--- src/rtl/piso_serializer.sv ---
// Parallel-in/serial-out stage with a valid/ready input and a one-word holding buffer,
// so a word queued during shifting follows the current word with no idle cycle.
module piso_serializer #(
    parameter int WIDTH     = 4,
    parameter bit MSB_FIRST = 1'b1
) (
    input  logic             in_clk,
    input  logic             in_rst,
    input  logic [WIDTH-1:0] in_l,
    input  logic             in_valid,
    output logic             o_ready,
    output logic             o_ser,
    output logic             o_ser_valid,
    output logic             o_last,
    output logic             o_busy
);
    localparam int CW = (WIDTH > 1) ? $clog2(WIDTH) : 1;
    localparam logic [CW-1:0] LAST = CW'(WIDTH - 1);

    typedef enum logic {IDLE, SHIFT} state_t;

    state_t           state_q, state_d;
    logic [WIDTH-1:0] sh_q, sh_d;
    logic [WIDTH-1:0] hold_q, hold_d;
    logic             hold_full_q, hold_full_d;
    logic [CW-1:0]    cnt_q, cnt_d;
    logic             accept;
    logic [WIDTH-1:0] sh_next;

    assign accept = in_valid && !hold_full_q;

    // The outgoing bit always sits at the end that o_ser taps.
    assign sh_next = MSB_FIRST ? {sh_q[WIDTH-2:0], 1'b0} : {1'b0, sh_q[WIDTH-1:1]};

    always_comb begin
        state_d     = state_q;
        sh_d        = sh_q;
        cnt_d       = cnt_q;
        hold_d      = hold_q;
        hold_full_d = hold_full_q;
        case (state_q)
            IDLE: begin
                if (accept) begin
                    sh_d    = in_l;
                    cnt_d   = '0;
                    state_d = SHIFT;
                end
            end
            SHIFT: begin
                if (cnt_q != LAST) begin
                    sh_d  = sh_next;
                    cnt_d = cnt_q + CW'(1);
                    if (accept) begin
                        hold_d      = in_l;
                        hold_full_d = 1'b1;
                    end
                end else if (hold_full_q) begin
                    sh_d        = hold_q;
                    hold_full_d = 1'b0;
                    cnt_d       = '0;
                end else if (accept) begin
                    // Word arriving on the final bit skips the holding buffer.
                    sh_d  = in_l;
                    cnt_d = '0;
                end else begin
                    sh_d    = '0;
                    cnt_d   = '0;
                    state_d = IDLE;
                end
            end
            default: state_d = IDLE;
        endcase
    end

    always_ff @(posedge in_clk or posedge in_rst) begin
        if (in_rst) begin
            state_q     <= IDLE;
            sh_q        <= '0;
            cnt_q       <= '0;
            hold_q      <= '0;
            hold_full_q <= 1'b0;
        end else begin
            state_q     <= state_d;
            sh_q        <= sh_d;
            cnt_q       <= cnt_d;
            hold_q      <= hold_d;
            hold_full_q <= hold_full_d;
        end
    end

    assign o_ready     = !hold_full_q;
    assign o_ser_valid = (state_q == SHIFT);
    assign o_ser       = o_ser_valid && (MSB_FIRST ? sh_q[WIDTH-1] : sh_q[0]);
    assign o_last      = (state_q == SHIFT) && (cnt_q == LAST);
    assign o_busy      = (state_q == SHIFT) || hold_full_q;

endmodule
--- config.mk ---
export PLATFORM = asap7
export DESIGN_NAME = piso_serializer
export DESIGN_NICKNAME = d
export VERILOG_FILES = /design/src/rtl/piso_serializer.sv
export SDC_FILE = /design/constraint.sdc
export NUM_CORES = 1
export LEC_CHECK = 0
export ABC_AREA = 0
export BUFFER_PORTS_ARGS = -buffer_cell BUFx3_ASAP7_75t_R
export CORE_UTILIZATION = 45
export CORNER = TC
export CTS_CLUSTER_DIAMETER = 8
export DETAILED_ROUTE_END_ITERATION = 6
export PLACE_DENSITY = 0.66
export SKIP_LAST_GASP = 1
export SLEW_MARGIN = 0
export SYNTH_ARGS = -nofsm -noshare
export SYNTH_HDL_FRONTEND = slang
export SYNTH_SLANG_ARGS = --single-unit
--- constraint.sdc ---
# times in ps, capacitances in fF
create_clock -name in_clk -period 210 [get_ports in_clk]
set_input_delay 10.5 -clock in_clk [delete_from_list [all_inputs] [get_ports in_clk]]
set_output_delay 10.5 -clock in_clk [all_outputs]
set_load 2 [all_outputs]
==> metrics.cfg <==
[sta]
fmaxAchievable_ghz = 4.94
setup-tns-final_ps = 0
max-slew-margin-rel = 0.670
period_share = 0.964
rsz0062_at_grt = no
period_needed_ps = 202
finClkSkew_ps = 2.76
slew_viol_final = 0
hold_viol_final = 0
setup_viol = 0
worst-slew-pin-transition_ps = 106

[yosys]
netlist_top_cells_count = DFFASRHQNx1_ASAP7_75t_R (12), INVx1_ASAP7_75t_R (10), OA21x2_ASAP7_75t_R (10)
yosys_register_bits = 12
synthesis.area_sq_um = 11.0
postSynth.asyncResetShare = 1.00
synth_seq_area_share = 0.415
synthDistinctLibCells = 25
synth_area_leader_cell = DFFASRHQNx1_ASAP7_75t_R
synth.most_common_cell = DFFASRHQNx1_ASAP7_75t_R
synth-main-ff-cell = DFFASRHQNx1_ASAP7_75t_R
synth_warnings = 1
ys_top_cells_by_area = DFFASRHQNx1_ASAP7_75t_R (41%), OA21x2_ASAP7_75t_R (9.3%), NOR2x1_ASAP7_75t_R (4.8%), INVx1_ASAP7_75t_R (4.0%), OA33x2_ASAP7_75t_R (4.0%)
syn-instance-count = 76
synth.top_cell.area_share = 0.415
synth.avg_cell_area_sq_um = 0.144

[detailed_routing]
vias_per_cell = 5.54
first_pass_iters = 3
dr.first_iter.drc_count = 36
vias = 748
drc_errors = 0
wl_m3_microns = 94
route.detailed.wl_per_inst_microns = 1.37
routed-wl-m4_microns = 13
ant_nets = 0
postRouteWirelength_microns = 185
m2Wirelength_microns = 68

[cts]
insertion_delay_ps = 40
clkSlewWorstSetupHoldPaths_ps = 21
htree_levels = 1
cts_max_path_buffers = 2
cts_num_sinks = 12
cts-root-buf = BUFx2_ASAP7_75t_R
tritoncts.num_buffers = 3
tritoncts_clock_tree = built

[power_and_ir_drop]
power.ir.vdd_worst_mv = 9.42
cellInternalPower_uw = 258
leakagePower_uw = 0.00906
total_net_switching_power_uw = 161
power_frac_comb = 0.581
seq_power_share = 0.336
sw_frac_of_total = 0.384
p_clk_frac = 0.083
power-per-cell-area_nw_per_um2 = 31400
final_total_pwr_uw = 419

[critical_path]
ordered_list_of_cells_on_the_worst_path = NAND2x1 > OA21x2 > OA33x2
worst-endpoint-required_ps = 233
critPathMaxStageDelay_ps = 73
critPathMaxFanout = 11
setup.worst_path.class = flop to flop
end_kind = flop
crit_path_top_delay_cell = DFFASRHQNx1_ASAP7_75t_R
critPathTopFamily = flip-flops
crit_arrival_ps = 225
crit_path_start_kind = flop
timing.critical_path.buf_inv = 0

[final_layout]
layout.nets = 110
final.fill_count = 133
num_antenna_cells = 0
flow.area_growth_from_synthesis_pct = 21.7
layout.cells.non_filler = 135
post_route_cells_drive_above_1_share = 0.416

[die]
fp.dieArea_sq_um = 48.1
design.portCount = 12
die_width_microns = 6.94
core_region_area_sq_um = 22.3
start_util = 0.492
die_h_microns = 6.94
num_rows = 17

[hold_path]
hold_path.class = input port to async pin

[global_routing]
pin_count_of_the_biggest_net_entering_global_routing = 17
track_usage = 0.0508
grt_overflow_total = 0
first_global_vias = 691
wire_length_of_the_first_global_routing_pass_microns = 315

[placement]
dp.final_hpwl_microns = 137
gp_congestion = 0.486
place_inst = 131
portBuffers = 11

[outcome]
run_status = complete, no violations

[job]
max_cap_violations = 0

-- what timing repair did --
action	CTS	global route
setup buffers	0	0
hold endpoints to repair	12	0
resized for setup	0	0
hold buffers	1	0
-- per-layer routing --
layer,up-vias,GRT usage,part of all wire
M3,37,0.0981,0.51
M5,0,0.0217,0.043
M2,402,0.115,0.37
M1,298,-,-
M4,11,0.0144,0.070
M7,-,0,0
M6,0,0,0
-- worst register-to-register path, stage delays in order (launching register included) --
cell                     delay [ps]
DFFASRHQNx1_ASAP7_75t_R          73
NAND2x1_ASAP7_75t_R              52
OA21x2_ASAP7_75t_R               36
OA33x2_ASAP7_75t_R               24
-- worst paths after layout --
check,startpoint,to,slack [ps],cells past startpoint
setup / recovery,hold_full_q,sh_q[1],8,3
hold / removal,in_rst,hold_q[2],7,3
setup reg to reg,hold_full_q,sh_q[1],8,3
hold reg to reg,hold_q[0],hold_q[0],71,2
max in group asynchronous,in_rst,o_ser_valid,179,3
min in group in_clk,in_l[0],sh_q[0],7,3
-- registers in the layout, indices dropped and copies added (netlist names) --
register and cells:
o_ser_valid 1, sh_q 4, hold_q 4, cnt_q 2
hold_full_q 1
-- layout make-up --
cell class	count	area (sq um)	share of cell area
tap	34	0.991	0.0743
multi-input combinational	46	4.94	0.370
clock buffer	3	0.219	0.0164
sequential	12	4.55	0.341
tie	12	0.525	0.0393
inverter	11	0.583	0.0437
timing repair buffer	17	1.53	0.115
-- logic make-up after synthesis --
group / Yosys count / share of synthesized area
AO/OA/AOI/OAI: 21 / 0.214
AND/OR/NAND/NOR: 24 / 0.222
flip-flops: 12 / 0.415
buffers and inverters: 17 / 0.130
XOR/XNOR: 1 / 0.0146
other: 1 / 0.00399
-- cells in the final DEF (no fill, tap or decap), types with 2 or more instances in the layout --
master,synthesis,final
BUFx3_ASAP7_75t_R,2,15
DFFASRHQNx1_ASAP7_75t_R,12,12
TIEHIx1_ASAP7_75t_R,1,12
INVx1_ASAP7_75t_R,10,10
OA21x2_ASAP7_75t_R,10,10
NOR2x1_ASAP7_75t_R,6,6
NAND2x1_ASAP7_75t_R,4,4
OR4x1_ASAP7_75t_R,4,4
AND3x1_ASAP7_75t_R,4,4
BUFx2_ASAP7_75t_R,0,4
OA211x2_ASAP7_75t_R,3,3
OA33x2_ASAP7_75t_R,3,3
AO21x1_ASAP7_75t_R,2,2
OR2x2_ASAP7_75t_R,2,2
-- through the flow --
stage	setup slack, ps	utilization	hold slack (ps)	instance area [sq um]
2_1_floorplan	16.3	-	14.1	11.4
4_1_cts	8.04	0.598	6.47	13.3
5_1_grt	1.89	0.598	6.04	13.3
6_report	7.54	0.598	7.27	13.3
3_3_place_gp	14.1	0.585	36.1	13.0
3_5_place_dp	11.8	0.585	36.0	13.0
-- power by group through the flow --
| stage | combinational, uW | sequential (uW) | clock, uW |
|---|---|---|---|
| global route | 256 | 143 | 38.0 |
| global placement | 243 | 142 | 0 |
| floorplan | 222 | 140 | 0 |
| finish | 244 | 141 | 34.9 |
| CTS | 245 | 141 | 35.9 |
| detailed placement | 243 | 143 | 0 |
Power figures use the tool's default switching activity.
